<file path="src/rtl/alu_sequencer.sv">
// Multicycle add/subtract/multiply controller. Add/sub finish in one execute cycle.
// Multiply is a shift-add over NBITS cycles. Result, overflow and 7-segment code are held afterwards.
module alu_sequencer #(
    parameter int NBITS = 3,
    parameter int RBITS = 2 * NBITS
) (
    input  logic             clk_2,
    input  logic             reset_n,
    input  logic             start,
    input  logic [1:0]       op,
    input  logic [NBITS-1:0] a,
    input  logic [NBITS-1:0] b,
    output logic             busy,
    output logic             done,
    output logic [RBITS-1:0] result,
    output logic             ovf,
    output logic [7:0]       seg
);

    localparam int CW = $clog2(NBITS + 1);

    typedef enum logic [1:0] {IDLE, EXEC, MUL, DONE} state_t;

    state_t                  state_q, state_d;
    logic [1:0]              op_q, op_d;
    logic signed [NBITS-1:0] a_q, a_d, b_q, b_d;
    logic [CW-1:0]           cnt_q, cnt_d;
    logic [RBITS-1:0]        mcand_q, mcand_d;
    logic [NBITS-1:0]        mplier_q, mplier_d;
    logic [RBITS-1:0]        acc_q, acc_d;
    logic [RBITS-1:0]        result_q, result_d;
    logic                    res_signed_q, res_signed_d;
    logic                    ovf_q, ovf_d;
    logic                    done_q, done_d;
    logic                    busy_q, busy_d;

    logic signed [NBITS:0]   a_ext, b_ext, sum;
    logic [RBITS-1:0]        acc_nxt;
    logic                    neg;

    // |-2^(NBITS-1)| still fits in NBITS unsigned bits.
    function automatic logic [NBITS-1:0] magnitude(input logic signed [NBITS-1:0] v,
                                                   input logic is_signed);
        if (is_signed && v[NBITS-1]) return NBITS'(-v);
        return v;
    endfunction

    function automatic logic [RBITS-1:0] sext_sum(input logic signed [NBITS:0] s);
        return RBITS'(s);
    endfunction

    function automatic logic [7:0] seg_code(input logic [RBITS-1:0] r, input logic is_signed);
        int v;
        if (is_signed) v = int'($signed(r));
        else           v = int'(r);
        case (v)
            0:       return 8'b0011_1111;
            1:       return 8'b0000_0110;
            2:       return 8'b0101_1011;
            3:       return 8'b0100_1111;
            -1:      return 8'b1000_0110;
            -2:      return 8'b1101_1011;
            -3:      return 8'b1100_1111;
            -4:      return 8'b1110_0110;
            default: return 8'b1000_0000;
        endcase
    endfunction

    always_comb begin
        state_d      = state_q;
        op_d         = op_q;
        a_d          = a_q;
        b_d          = b_q;
        cnt_d        = cnt_q;
        mcand_d      = mcand_q;
        mplier_d     = mplier_q;
        acc_d        = acc_q;
        result_d     = result_q;
        res_signed_d = res_signed_q;
        ovf_d        = ovf_q;
        done_d       = 1'b0;

        a_ext   = (NBITS+1)'(a_q);
        b_ext   = (NBITS+1)'(b_q);
        sum     = op_q[0] ? (a_ext - b_ext) : (a_ext + b_ext);
        acc_nxt = acc_q + (mplier_q[0] ? mcand_q : '0);
        neg     = op_q[0] & (a_q[NBITS-1] ^ b_q[NBITS-1]);

        unique case (state_q)
            IDLE: begin
                if (start) begin
                    op_d = op;
                    a_d  = a;
                    b_d  = b;
                    if (op[1]) begin
                        cnt_d    = '0;
                        acc_d    = '0;
                        mcand_d  = RBITS'(magnitude(a, op[0]));
                        mplier_d = magnitude(b, op[0]);
                        state_d  = MUL;
                    end else begin
                        state_d  = EXEC;
                    end
                end
            end
            EXEC: begin
                result_d     = sext_sum(sum);
                res_signed_d = 1'b1;
                ovf_d        = sum[NBITS] ^ sum[NBITS-1];
                done_d       = 1'b1;
                state_d      = DONE;
            end
            MUL: begin
                acc_d    = acc_nxt;
                mcand_d  = mcand_q << 1;
                mplier_d = mplier_q >> 1;
                cnt_d    = cnt_q + CW'(1);
                if (cnt_q == CW'(NBITS - 1)) begin
                    result_d     = neg ? (~acc_nxt + RBITS'(1)) : acc_nxt;
                    res_signed_d = op_q[0];
                    ovf_d        = 1'b0;
                    done_d       = 1'b1;
                    state_d      = DONE;
                end
            end
            DONE: state_d = IDLE;
            default: state_d = IDLE;
        endcase

        busy_d = (state_d != IDLE);
    end

    always_ff @(posedge clk_2 or negedge reset_n) begin
        if (!reset_n) begin
            state_q      <= IDLE;
            op_q         <= '0;
            a_q          <= '0;
            b_q          <= '0;
            cnt_q        <= '0;
            mcand_q      <= '0;
            mplier_q     <= '0;
            acc_q        <= '0;
            result_q     <= '0;
            res_signed_q <= 1'b1;
            ovf_q        <= 1'b0;
            done_q       <= 1'b0;
            busy_q       <= 1'b0;
        end else begin
            state_q      <= state_d;
            op_q         <= op_d;
            a_q          <= a_d;
            b_q          <= b_d;
            cnt_q        <= cnt_d;
            mcand_q      <= mcand_d;
            mplier_q     <= mplier_d;
            acc_q        <= acc_d;
            result_q     <= result_d;
            res_signed_q <= res_signed_d;
            ovf_q        <= ovf_d;
            done_q       <= done_d;
            busy_q       <= busy_d;
        end
    end

    // seg follows the interpretation of the op that produced result, not the op latched since.
    assign seg    = seg_code(result_q, res_signed_q);
    assign busy   = busy_q;
    assign done   = done_q;
    assign result = result_q;
    assign ovf    = ovf_q;

endmodule
</file>
<file path="config.mk">
export PLATFORM = asap7
export DESIGN_NAME = alu_sequencer
export DESIGN_NICKNAME = d
export VERILOG_FILES = /design/src/rtl/alu_sequencer.sv
export SDC_FILE = /design/constraint.sdc
export NUM_CORES = 1
export LEC_CHECK = 0
export ABC_CLOCK_PERIOD_IN_PS = 530
export BUFFER_PORTS_ARGS = -buffer_cell BUFx2_ASAP7_75t_R
export CAP_MARGIN = 30
export CORE_MARGIN = 1
export CORE_UTILIZATION = 55
export CORNER = WC
export CTS_BUF_LIST = BUFx2_ASAP7_75t_R
export CTS_CLUSTER_SIZE = 14
export DETAILED_ROUTE_END_ITERATION = 16
export PLACE_DENSITY = 0.8
export SLEW_MARGIN = 20
export SYNTH_ARGS = -nofsm -noshare
export SYNTH_HDL_FRONTEND = slang
export SYNTH_SLANG_ARGS = --single-unit
</file>
<file path="constraint.sdc">
# times in ps, capacitances in fF
create_clock -name clk_2 -period 530 [get_ports clk_2]
set_clock_uncertainty 20 [all_clocks]
set_input_delay 26.5 -clock clk_2 [delete_from_list [all_inputs] [get_ports clk_2]]
set_output_delay 26.5 -clock clk_2 [all_outputs]
set_load 2 [all_outputs]
</file>
# Word level (Yosys, flattened, before mapping)
# Cells that the tools add are included.
[word_totals] ff_bits=36 latchBits=0 ram_bits=0 rom_bits=0 in_bits=11 word_cells=89 n_memories=0
[classes] add_sub_neg=7 n_mul=0 n_div=0 order_cmp=0 eq_ne=14 n_shift=0 n_mux=41 n_bitwise=4 n_reduce_logical=10
[ops] cell="$eq A32 B32 Y1 const B" count=4
[ops] cell="$eq A32 B2 Y1 const B" count=2
[ops] cell="$pmux W8 S8" count=1
[ops] cell="$mux W6" count=7
[ops] cell="$pmux W6 S2" count=3
[ops] cell="$eq A32 B1 Y1 const B" count=1
[ops] cell="$logic_not A32 Y1" count=1
[ops] cell="$mux W32" count=1
[ops] cell="$mux W3" count=6
[ops] cell="$mux W1" count=11
[ops] cell="$mux W2" count=5
[ops] cell="$pmux W2 S4" count=1
[ops] cell="$add A6 B1 Y6 const B" count=1
[ops] cell="$add A6 B6 Y6" count=1
[ops] cell="$eq A2 B2 Y1 const B" count=3
[ops] cell="$ne A2 B2 Y1 const B" count=3
[ops] cell="$neg A3 Y3" count=2
[ops] cell="$not A6 Y6" count=1
[ops] cell="$pmux W1 S2" count=3
[ops] cell="$pmux W3 S2" count=1
[ops] cell="$reduce_bool A2 Y1" count=3
[ops] cell="$add A3 B3 Y4" count=1
[ops] cell="$mux W4" count=1
[ops] cell="$pmux W2 S2" count=1
[ops] cell="9 further kinds" count=12

# Depth between registers and ports, before layout
# Gate-level depths: netlist (run 1).
[depth] depth_word=9 mapped_depth=10

# Worst setup path after synthesis (run 1)
# OpenSTA, ideal clock, no wires.
[synth_path] path_kind="reg2reg" startpoint="reg b_q[0]" endpoint="reg ovf_q (netlist: ovf)" arrival_ps=494.3 required_ps=476.7 path_slack_ps=-17.6 path_stages_with_launch=11 n_path_buf=1 period_less_slack_ps=547.6 path_cell_list="DFFASRHQNx1 > INVx1 > AND2x2 > XNOR2x2 > FAx1 > OR5x1 > INVx1 > OR3x1 > XNOR2x2 > AO32x1 > BUFx2"
[synth_between] elab_chain_cells=4 elab_cells_between_ends=5 cone_classes="add/sub (2); mux (2); bitwise (1)"
[synth_lines] item="from (decl)" line_no="26" text="logic signed [NBITS-1:0] a_q, a_d, b_q, b_d;"
[synth_lines] item="from (signal assigned)" line_no="138" text="b_q <= '0;"
[synth_lines] item="from (signal assigned)" line_no="152" text="b_q <= b_d;"
[synth_lines] item="$add A3 B3 Y4 / $sub A3 B3 Y4 (equally long branches)" line_no="85" text="sum = op_q[0] ? (a_ext - b_ext) : (a_ext + b_ext);"
[synth_lines] item="$mux W4 *" line_no="85"
[synth_lines] item="$xor A1 B1 Y1 *" line_no="109" text="ovf_d = sum[NBITS] ^ sum[NBITS-1];"
[synth_lines] item="$pmux W1 S2 *" line_no="89" text="unique case (state_q)"
[synth_lines] item="to (signal assigned)" line_no="159" text="ovf_q <= ovf_d;"
[synth_lines] item="to (decl)" line_no="33" text="logic ovf_q, ovf_d;"
# Every way passes the cells marked *; elsewhere a longest branch is shown, timed or not.
# A chain may end at the register's enable or synchronous reset.

# Worst setup path in the final report (run 1)
# Ends and elaborated chain as after synthesis.

==> results by stage, run 1 <==
Outcome:
- The flow ran to the end, and the final reports show no timing, DRC or antenna violations.

Route:
- Dividing the detail-routed wire length by the instance count gives around 1.6 µm.
- The number of vias per cell is ~6.3.
- In this run the remaining antenna-violating nets after routing total 0.
- The sum of routed wire length over all layers is ~640 µm.
- The DRC violations left is 0.
- The pre-antenna-repair detailed-routing pass consisted of 2 iterations.
- After the first detailed-routing iteration, the DRC count stood at 42.
- The routed layout has approximately 2,500 vias.

Yosys:
- For this run, the leading register cell type out of synthesis is DFFASRHQNx1.
- Sequential cells were found to cover 38.94% of the synthesized design area.
- The proportion of netlist area held by the largest area contributor is between 30 and 40%.
- In the post-synthesis netlist, the biggest area contributors are DFFASRHQNx1 39%, XNOR2x2 6.9%, AO21x1 5.0%.
- For this run, asynchronously set or reset flops after synthesis account for between 90% and 100%.
- The area of the mapped netlist is about 35 µm².
- The register bit count reported by yosys is 36.
- By count the netlist is led by 36 x DFFASRHQNx1, 29 x INVx1, 20 x AO21x1.
- DFFASRHQNx1 takes more of the synthesized area than any other cell.
- In the post-synthesis netlist, the cell with the most instances is DFFASRHQNx1.
- The post-synthesis instance total is 253.
- Each instance of the synthesized netlist takes up on average roughly 0.14 µm².
- The number of warnings reported in the yosys synthesis log is 1.
- The count of different cell masters after synthesis is 36.

Clock tree:
- The CTS root buffer is BUFx2.
- TritonCTS created 5 clock buffers.
- The buffer levels on the longest clock path is 2.
- TritonCTS built the clock tree.
- The post-cts gate resize count is 0.
- The clock tree synthesis step divided the H-tree into 2 levels.
- For this design, the sink count on the clock tree is 36.
- The clock reaches the later pin of the worst-skew pair after roughly 80 ps.
- Clock-pin slew was measured on the worst setup and hold paths at around 57 ps.

Pwr:
- IR analysis of the VDD net gives a maximum drop of ~2.6 mV.
- The total power draw is roughly 0.00045 W.
- For this design the static power due to leakage is between 300 and 400 nW.
- The power per unit of standard cell area is roughly 11,000 nW/µm².

Floorplan:
- The standard cell core area is between 60 and 70 µm².
- The placement row count is 29.
- The initial utilization of the core area, before any placement, comes to 56.39%.
- Measured along the y axis, the die boundary spans 9.982 µm.
- The floorplan step set the die width to between 9 and 10 µm.
- The count of pins on the block boundary is 28.
- The floorplan step defined a die boundary enclosing ~100 µm².

Cells and area:
- The ratio of cells with drive above 1 in the final layout is between 40% and 50%.
- The utilization after layout is between 60 and 70%.
- 0 antenna diodes ended up in the layout.
- The final net count is around 350.
- Relative to the synthesized area, the layout overhead comes to 19.47%.
- The number of filler cells placed in the layout is ~350.

Critical path:
- Traced cell by cell, the critical path runs through INVx1, AND2x2, XNOR2x2, FAx1, OR5x1, INVx1, OR3x1, XNOR2x2, AO32x1.
- The capturing element type of the critical path is a flop.
- STA classifies the critical path startpoint as a flop.
- The worst path arrival time is around 550 ps.
- For this run, the slowest stage of the critical path takes ~100 ps.
- The highest net fanout along the worst path is 4.
- The number of buffers and inverters on the critical path is 2.
- In this design, the largest share of critical-path delay is due to simple AND/OR/NAND/NOR gates.
- The slowest stage of the critical path is the DFFASRHQNx1 cell.
- The classification of the worst setup path is reg2reg.
- At the worst endpoint, the required time is about 560 ps.

Global route:
- The largest net degree at the start of global routing is 21.
- Global routing used under 10% of the available tracks.
- The first global-routing pass estimated 1.084 mm of wire.
- For this run the aggregate overflow at the end of global routing stands at 0.
- The via count of the first global-routing pass was 2,449.

Placed design:
- Buffers placed on the I/O ports in this run total 27.
- Detailed placement ended at an HPWL of ~480 µm.
- The congestion estimate from routability-driven global placement came to 0.5253.

Timing:
- Setup repair after global routing could not meet its margin everywhere.
- For the pin with the worst max-slew slack, the measured transition is 142.2 ps.
- The worst-case headroom to the max-slew limit is 55.57%.
- Timing would allow up to 1926 MHz.
- Setup violations remaining at the end of the flow were counted as 0.
- The final-report hold violation count was 0.
- The period utilization is between 90% and 100%.
- The final critical path time including I/O delays and setup is about 520 ps.
- The number of max-slew violations in the final report came to 0.

Flow run:
- The reported max-cap violation count is 0.

Worst hold path:
- The path category of the worst min-delay check is in2async.
-- state kept, by name (all words and copies together), names as in the netlist --
| register | count |
|---|---|
| b_q | 3 |
| mplier_q | 3 |
| mcand_q | 6 |
| result | 6 |
| res_signed_q | 1 |
| done | 1 |
| busy | 1 |
| state_q | 2 |
| acc_q | 6 |
| ovf | 1 |
| op_q | 1 |
| a_q | 3 |
| cnt_q | 2 |
-- what timing repair did --
action / CTS / global route
pin swaps: 4 / 6
endpoints found under the setup margin: 2 / 4
endpoints found under the hold margin: 33 / 1
setup buffers: 1 / 0
hold buffers: 19 / 1
cloned: 0 / 0
-- worst min-delay path, stage by stage --
cell	delay, ps
BUFx2	19
BUFx2	23
BUFx2	28
BUFx2	64
-- layout make-up --
class	count	area, µm²	share of cell area, %
clock inverters	3	0.2187	0.5223
repair buffers	62	4.520	10.79
flip-flops and latches	36	13.65	32.59
tie cells	36	1.575	3.760
well taps	58	1.691	4.039
multi-input cells	166	18.40	43.94
clock buffers	5	0.3645	0.8705
inverters	32	1.458	3.482
-- final timing paths --
check	cells past startpoint	slack (ps)	start	to
setup / recovery	9	11	b_q[0]	ovf
hold reg to reg	1	60	mplier_q[1]	mplier_q[1]
hold / removal	4	4	reset_n	result[1]
min in group clk_2	4	6	a[2]	a_q[2]
setup reg to reg	9	11	b_q[0]	ovf
max in group asynchronous	4	394	reset_n	res_signed_q
-- per-layer routing --
metal / share of wire [%] / wire [µm] / vias up / track usage, %
M1: - / - / 988 / -
M2: 35 / 220 / 1359 / 17.03
M3: 53 / 335 / 129 / 18.73
M4: 11 / 67 / 12 / 2.794
M5: 2.0 / 13 / 0 / 1.799
M6: 0 / 0 / 0 / 0
M7: 0 / 0 / - / 0
-- through the flow --
step                setup TNS (ps)  hold slack [ps]  cell area [µm²]  cells  worst slack [ps]
global placement                 0            39.63            39.76    369             23.53
detailed placement               0            40.20            39.76    369             10.08
finish                           0            4.397            41.87    398             10.76
CTS                              0            2.888            41.80    397          0.005940
global route                -19.92            1.382            41.87    398            -8.321
floorplan                   -7.449           -36.34            36.60    288            -7.449
-- power by group --
part           total (W)  internal, W  switching (W)
clock          0.0000312   0.00000942      0.0000217
combinational   0.000291     0.000155       0.000135
sequential      0.000130     0.000100      0.0000299
total           0.000452     0.000265       0.000187
-- cell usage in the layout, fill, tap and decap left out, types with 4 or more instances in the layout --
cell type	instances
DFFASRHQNx1	36
TIEHIx1	36
NOR2x1	13
OA21x2	17
OR3x1	7
OAI22x1	7
AO32x1	4
AOI21x1	4
OR2x2	5
AND3x1	10
BUFx2	67
XOR2x2	4
XNOR2x2	15
OAI21x1	10
NAND2x1	13
OA211x2	8
AND2x2	11
AO21x1	20
INVx1	29
-- cell families after synthesis --
group,share of synthesized area (%)
flip-flops,38.94
adder cells (fa/ha/maj),0.9567
AND/OR/NAND/NOR,16.72
other,0.1248
AO/OA/AOI/OAI,26.12
buffers and inverters,8.444
XOR/XNOR,8.694
No activity file was read; power rests on OpenSTA's default activity.
==> run 2: changes to the inputs <==
--- a/config.mk
+++ b/config.mk
@@ -15,6 +15,8 @@
 export CTS_CLUSTER_SIZE = 14
 export DETAILED_ROUTE_END_ITERATION = 16
 export PLACE_DENSITY = 0.8
+export REMOVE_ABC_BUFFERS = 1
+export SETUP_SLACK_MARGIN = 15.0
 export SLEW_MARGIN = 20
 export SYNTH_ARGS = -nofsm -noshare
 export SYNTH_HDL_FRONTEND = slang
==> results by stage, run 2 (synthesis gave the netlist of run 1 again) <==
Outcome:
- The run finished with clean final reports.

Clock tree:
- The total CTS buffers is 5.
- The clock insertion delay at the later pin of the skew report is ~81 ps.
- In this run the number of H-tree levels came out at 2.
- The CTS root buffer is BUFx2.
- The number of clock sinks is 36.
- TritonCTS built the clock tree.
- After clock tree synthesis, the clock-pin slew on the worst setup and hold paths is 59 ps.
- After clock tree synthesis, the repair step resized 0 gates.
- No sink is reached through more buffers than the 2 on the longest clock path.

Critical path:
- The largest stage delay on the critical path is between 100 and 150 ps.
- The worst setup path is captured at a flop.
- The count of cells along the worst register-to-register path is 10.
- The critical path crosses 10 cells after its start point.
- The worst setup path is of the reg2reg kind.
- The start point of the critical path is b_q[0].
- Along the worst path, the maximum fanout reaches 4.
- The worst path arrival time is between 500 and 600 ps.
- The library cell contributing the largest single delay on the critical path is DFFASRHQNx1.
- STA puts the critical path data required time at approximately 560 ps.
- The source of the worst register-to-register timing path is b_q[0].
- The critical path launch point type is a flop.
- The slack of the worst reg-to-reg path is around 13 ps.
- The critical path endpoint is result[3].
- Walking the worst path, the cells encountered are INVx1, AND2x2, XNOR2x2, FAx1, OR5x1, INVx1, OR3x1, NAND2x1, AOI22x1, AOI21x1.
- In this run the critical register-to-register path is captured at result[3].
- The count of buffer and inverter cells on the critical path is 2.
- By instance count, the cell type seen most on the critical path is INVx1.
- On the critical path the largest part of the delay comes from simple AND/OR/NAND/NOR gates.

Floorplan:
- In this run the core area contains 29 standard-cell rows.
- The die is ~10 µm tall.
- The die footprint is around 100 µm².
- The count of pins on the block boundary is 28.
- The initial core utilization is a little under three fifths.
- The chip width is around 10 µm.
- The core region is between 60 and 70 µm².

Pwr:
- The switching power summed over all nets is 0.0001892 W.
- The clock network is responsible for 7.1% of the overall power.
- The worst-case IR drop observed on VDD is between 2 and 3 mV.
- Summed over all cells, the static leakage comes to 400.4 nW.
- The share of total power in sequential cells is around 29%.
- The combinational share of power is roughly 64%.
- The proportion of total power due to net switching is ~41%.
- For this design the ratio of total power to cell area is 10,790 nW/µm².
- The internal power is 0.0002663 W.

Cells and area:
- Leaving out fill and tap cells, the most frequent cells in the layout are 72 x BUFx2, 36 x DFFASRHQNx1, 36 x TIEHIx1.
- 0 antenna diodes ended up in the layout.
- The final design area excluding fillers is about 42 µm².
- The area added between synthesis and finish is 20.51%.
- The filler cells instantiated in the layout total 349.
- The final net count is 356.
- The ratio of cells with drive above 1 in the final layout is 40.87%.
- The library cell used most frequently in the layout, excluding fill and tap cells, is BUFx2.
- The count of cells in the finished layout, fillers not included, comes to approximately 400.

Timing:
- The number of max-slew violations in the final report is 0.
- The setup violation total in the final timing report is 0.
- Final hold analysis gives a worst-case slack of ~5.3 ps.
- The slew of the pin with the lowest slew margin is between 150 and 200 ps.
- For the final routed database, the setup TNS stands at 0 ps.
- Setup repair after global routing could not meet its margin everywhere.
- Headroom to the max-slew limit came out at about half.
- Dividing the final minimum period by the clock period gives a little under 100%.
- The top achievable clock speed is between 1500 and 2000 MHz.
- The final-report hold violation count is 0.
- The worst path needs between 500 and 600 ps of the cycle, external delays included.

Global route:
- The first global-routing pass estimated about 1.1 mm of wire.
- Entering global routing, the biggest net connects 24 pins.
- The via count of the first global-routing pass was about 2,400.
- The aggregate global routing overflow is 0.
- Global routing consumed, over all layers together, under 10% of the routing resources.

Worst hold path:
- The startpoint of the worst hold path is b[1].
- The path category of the worst min-delay check is in2reg.
- The worst hold path passes through 4 cells.

Flow run:
- The reported max-cap violation count is 0.

Route:
- The sum of routed wire length over all layers is 622 µm.
- The number of vias per cell is 6.231.
- The post-route antenna net violation count is 0.
- The violation count after the first detailed-route iteration is 50.
- After detailed routing, the number of remaining DRC violations is 0.
- The final route contains about 2,500 vias.
- The total iterations of the first detailed-routing run is 4.
- The final routed wire length divided by cell count is 1.543 µm.

Placed design:
- After legalization and detailed placement, the total HPWL measured 483.3 µm.
- The total instance count after detailed placement is between 300 and 400.
- In this run the tool buffered the top-level ports with 27 buffer cells.
- The congestion estimate from routability-driven global placement came to approximately 0.55.
- The cell area after placement is 39.83 µm².
## run 2: cell count changes in the layout (fill, tap and decap cells not counted), sizes merged
cell | previous run | this run
BUF | 67 | 72
## run 2: timing repair
item,CTS,global route
hold buffers,20,3
endpoints found under the setup margin,5,5
pin swaps,5,1
setup buffers,1,1
gates cloned,0,0
hold endpoints to repair,37,3
## run 2: through the flow
stage	utilization [%]	total power, W	worst slack [ps]
after floorplan	-	0.0003701	-0.9764
after global placement	64.09	0.0004175	22.04
after detailed placement	64.09	0.0004217	15.26
after CTS	67.49	0.0004552	15.01
after global routing	67.96	0.0004743	-9.109
final	67.96	0.0004559	12.57
## run 2: worst min-delay path by stage
stage                              end  slack (ps)
after detailed placement      cnt_q[1]          42
after CTS                       b_q[0]         0.7
after global routing            b_q[1]           2
final                           b_q[1]           5
after floorplan           res_signed_q         -36
after global placement        cnt_q[1]          42
## run 2: power groups by stage
| stage | logic, W | registers, W | clock network, W |
|---|---|---|---|
| 2_1_floorplan | 0.000233 | 0.000137 | 0 |
| 3_3_place_gp | 0.000285 | 0.000132 | 0 |
| 3_5_place_dp | 0.000289 | 0.000133 | 0 |
| 4_1_cts | 0.000292 | 0.000131 | 0.0000320 |
| 5_1_grt | 0.000307 | 0.000133 | 0.0000339 |
| 6_report | 0.000293 | 0.000131 | 0.0000322 |
## run 2: area by class of cell
class	count	area, µm²	area share, %
Tap cell	58	1.691	4.004
Multi-Input combinational cell	166	18.40	43.56
Timing Repair Buffer	67	4.884	11.56
Clock buffer	5	0.3645	0.8630
Inverter	32	1.458	3.452
Sequential cell	36	13.65	32.31
Clock inverter	3	0.2187	0.5178
Tie cell	36	1.575	3.728
## run 2: metal layers
metal / share of wire [%] / vias to the layer above / wire, µm / GRT usage [%]
M4: 9.2 / 9 / 57 / 2.301
M5: 1.6 / 0 / 10 / 1.971
M3: 52 / 110 / 322 / 17.18
M2: 37 / 1394 / 231 / 17.86
M7: 0 / - / 0 / 0
M6: 0 / 0 / 0 / 0
M1: - / 998 / - / -
## run 2: tightest hold or removal path, cell delays in order
cell and delay, ps:
BUFx2 23, BUFx2 32, BUFx2 29, AO21x1 30
==> run 3: changes to the inputs <==
--- a/config.mk
+++ b/config.mk
@@ -5,6 +5,7 @@
 export SDC_FILE = /design/constraint.sdc
 export NUM_CORES = 1
 export LEC_CHECK = 0
+export ABC_AREA = 1
 export ABC_CLOCK_PERIOD_IN_PS = 530
 export BUFFER_PORTS_ARGS = -buffer_cell BUFx2_ASAP7_75t_R
 export CAP_MARGIN = 30
==> results by stage, run 3 <==
Pwr:
- The power per unit of standard cell area is roughly 11,000 nW/µm².
- The leakage component of the power is 417.8 nW.
- The total power draw is roughly 0.00047 W.
- VDD sags by at most ~3.1 mV.

Cells and area:
- Leaving out fill and tap cells, the most frequent cells in the layout are 74 x BUFx2, 47 x INVx1, 36 x DFFASRHQNx1, 36 x TIEHIx1, 31 x AO21x1.
- The final net count is between 300 and 400.
- Compared with the post-synthesis result, the final layout area differs by 21.69%.
- Cells with a size suffix above 1 make up between 30% and 40% of the layout.
- The library cell used most frequently in the layout, excluding fill and tap cells, is BUFx2.
- The number of antenna diodes in the final layout is 0.

Yosys:
- The synthesized netlist devotes 25.30% of its cell area to compound gates.
- The post-synthesis async set-or-reset flop share is 100.0%.
- Dividing the synthesized area by the synthesized cell count gives between 0.1 and 0.15 µm².
- The XOR/XNOR share of the synthesized area is 5.293%.
- Of the synthesized area, sequential elements account for between 30 and 40%.
- The cell area that synthesis handed to floorplanning was about 36 µm².
- By area the synthesized netlist is led by DFFASRHQNx1 38%, AO21x1 7.5%, NOR2x1 7.0%.
- The most repeated cell in the gate-level netlist after synthesis is INVx1.
- By area, the combinational part of the netlist is dominated by compound AO/OA/AOI/OAI gates.
- The post-synthesis instance total is ~280.
- The basic-gate share of the synthesized area counting and, or, nand and nor cells is approximately a fifth.
- Of the total synthesized cell area, the portion taken by full adders, half adders and majority gates is 0.5613%.
- Ranked by instance count, the synthesized netlist is headed by 49 x INVx1, 36 x DFFASRHQNx1, 31 x AO21x1.
- Of the post-synthesis cell area, the dominant cell type holds between 30% and 40%.
- After synthesis the netlist holds a flip-flop and latch count of 36.
- The number of warnings reported in the yosys synthesis log is 1.
- The count of different cell masters after synthesis is 29.
- The top cell type by total area after synthesis is DFFASRHQNx1.
- The dominant synthesized flop cell is DFFASRHQNx1.

Placed design:
- OpenSTA, run right after detailed placement, puts the worst setup slack at 7.241 ps.
- Routability-driven placement finished with a final weighted congestion of ~0.54.
- The number of port buffers is 27.
- Once detailed placement completed, the half-perimeter wirelength came to around 500 µm.

Critical path:
- The critical path launch point type is a flop.
- The capturing element type of the critical path is a flop.
- The slack of the worst reg-to-reg path is between 3 and 4 ps.
- The critical register-to-register path endpoint is result[3].
- The critical path endpoint is result[3].
- The critical path starts at b_q[0].
- The worst path arrival time is 554 ps.
- The critical path is of the reg2reg type.
- The required arrival time at the worst endpoint is around 560 ps.
- The source of the worst register-to-register timing path is b_q[0].
- The highest net fanout along the worst path is 4.
- The count of cells along the worst register-to-register path is 11.

Global route:
- Entering global routing, the biggest net connects 24 pins.
- The via count of the first global-routing pass is 2,470.
- The aggregate global routing overflow is 0.
- The total global-route track usage is 8.383%.
- The first-pass GRT wire length is approximately 1.1 mm.

Worst hold path:
- The worst hold path belongs to the class in2reg.

Route:
- The number of vias per cell is 6.183.
- The final routed wire length divided by cell count is about 1.5 µm.
- The routed length on M4 is ~77 µm.
- In this run the remaining antenna-violating nets after routing total 0.
- The violation count after the first detailed-route iteration is 86.
- Detailed routing inserted a total of between 2,000 and 3,000 vias.
- The highest metal layer carrying signal wires in the routed design is M5.
- Summed over all nets, wire length on M3 after detailed routing comes to ~340 µm.
- In the final routing, the length of wire on M2 measures approximately 230 µm.
- After detailed routing, the total wire length is 665 µm.
- The DRC violations left is 0.
- Before antenna repair, the detailed router went through 3 iterations.

Floorplan:
- The standard cell core area is ~63 µm².
- The die footprint is between 100 and 150 µm².
- The y dimension of the die is between 10 and 15 µm.
- The floorplan step set the die width to 10.13 µm.
- In this run the core area contains 29 standard-cell rows.
- The initial core utilization is between 50% and 60%.
- The count of pins on the block boundary is 28.

Clock tree:
- The clock transition at the registers of the reported paths is 55 ps.
- The maximum level of the CTS H-tree is 2.
- The later pin in the worst-skew pair is clocked with a latency of about 79 ps.
- The number of clock sinks is 36.
- The buffer levels on the longest clock path is 2.
- The CTS root buffer is BUFx2.
- The total CTS buffers is 5.
- The CTS tree is done.

Timing:
- Setup repair after global routing could not meet its margin everywhere.
- The period utilization is between 90% and 100%.
- The top achievable clock speed is 1898 MHz.
- For the pin with the worst max-slew slack, the measured transition is 161.3 ps.
- The total negative slack is 0 ps.
- The number of max-slew violations in the final report is 0.
- The setup violation total in the final timing report is 0.
- Once routing completed, OpenROAD measured the worst setup slack at 3.177 ps.
- Final hold analysis gives a worst-case slack of around 4.7 ps.
- Subtracting the final worst setup slack from the clock period gives 526.8 ps.
- The worst-case headroom to the max-slew limit is between 40% and 50%.
- The final-report hold violation count is 0.

Flow run:
- The tool flagged a number of max-cap violations equal to 0.

Outcome:
- The run finished with clean final reports.
[run 3: worst min-delay path by stage]
| stage | to | slack (ps) | from | cells past startpoint |
|---|---|---|---|---|
| global placement | mplier_q[2] | 42 | reset_n | 1 |
| floorplan | res_signed_q | -36 | reset_n | 0 |
| detailed placement | mplier_q[1] | 44 | reset_n | 1 |
| finish | b_q[1] | 5 | b[1] | 4 |
| CTS | a_q[1] | 3 | a[1] | 4 |
| global route | b_q[1] | 0.8 | b[1] | 4 |
[run 3: final cells by class]
type	count	area, µm²
clock buffers	5	0.3645
clock inverters	3	0.1895
fillers	325	19.17
inverters	51	2.289
multi-input cells	177	19.09
flip-flops and latches	36	13.65
well taps	58	1.691
tie cells	36	1.575
repair buffers	72	5.409
[run 3: timing repair]
item | CTS | global route
pin swaps | 7 | 8
hold buffers | 21 | 0
setup buffers | 5 | 5
resized for setup | 1 | 4
hold endpoints to repair | 36 | 0
setup endpoints to repair | 4 | 4
[run 3: logic make-up (layout without fill, tap and decap cells)]
kind of cell,Yosys count,count (layout)
AO/OA/AOI/OAI,85,85
XOR/XNOR,12,12
adder cells (fa/ha/maj),1,1
buffers and inverters,68,131
flip-flops,36,36
other,1,36
AND/OR/NAND/NOR,79,79
[run 3: where the power goes]
part           internal (W)  switching, W  leakage, nW
logic              0.000146      0.000163          328
registers          0.000101     0.0000296         82.2
clock network    0.00000902     0.0000215         7.19
[run 3: critical path, cell delays in order, from the launching register on]
cell and delay (ps):
DFFASRHQNx1 123, AO21x1 52, OAI22x1 28, FAx1 40
NOR2x1 34, NAND2x1 24, BUFx2 34, AOI21x1 26
OAI21x1 20, NAND2x1 40, NOR2x1 30, AOI22x1 23
[run 3: stage by stage]
step | utilization (%) | area [µm²] | cells
2_1_floorplan | - | 36.44 | 300
3_3_place_gp | 64.94 | 41.19 | 399
5_1_grt | 69.77 | 44.25 | 438
3_5_place_dp | 64.94 | 41.19 | 399
6_report | 69.77 | 44.25 | 438
4_1_cts | 68.97 | 43.74 | 433
[run 3: layer usage]
| metal | up-vias | track usage (%) |
|---|---|---|
| M1 | 1067 | - |
| M2 | 1458 | 18.67 |
| M3 | 170 | 17.30 |
| M4 | 13 | 2.393 |
| M5 | 0 | 2.409 |
| M6 | 0 | 0 |
| M7 | - | 0 |
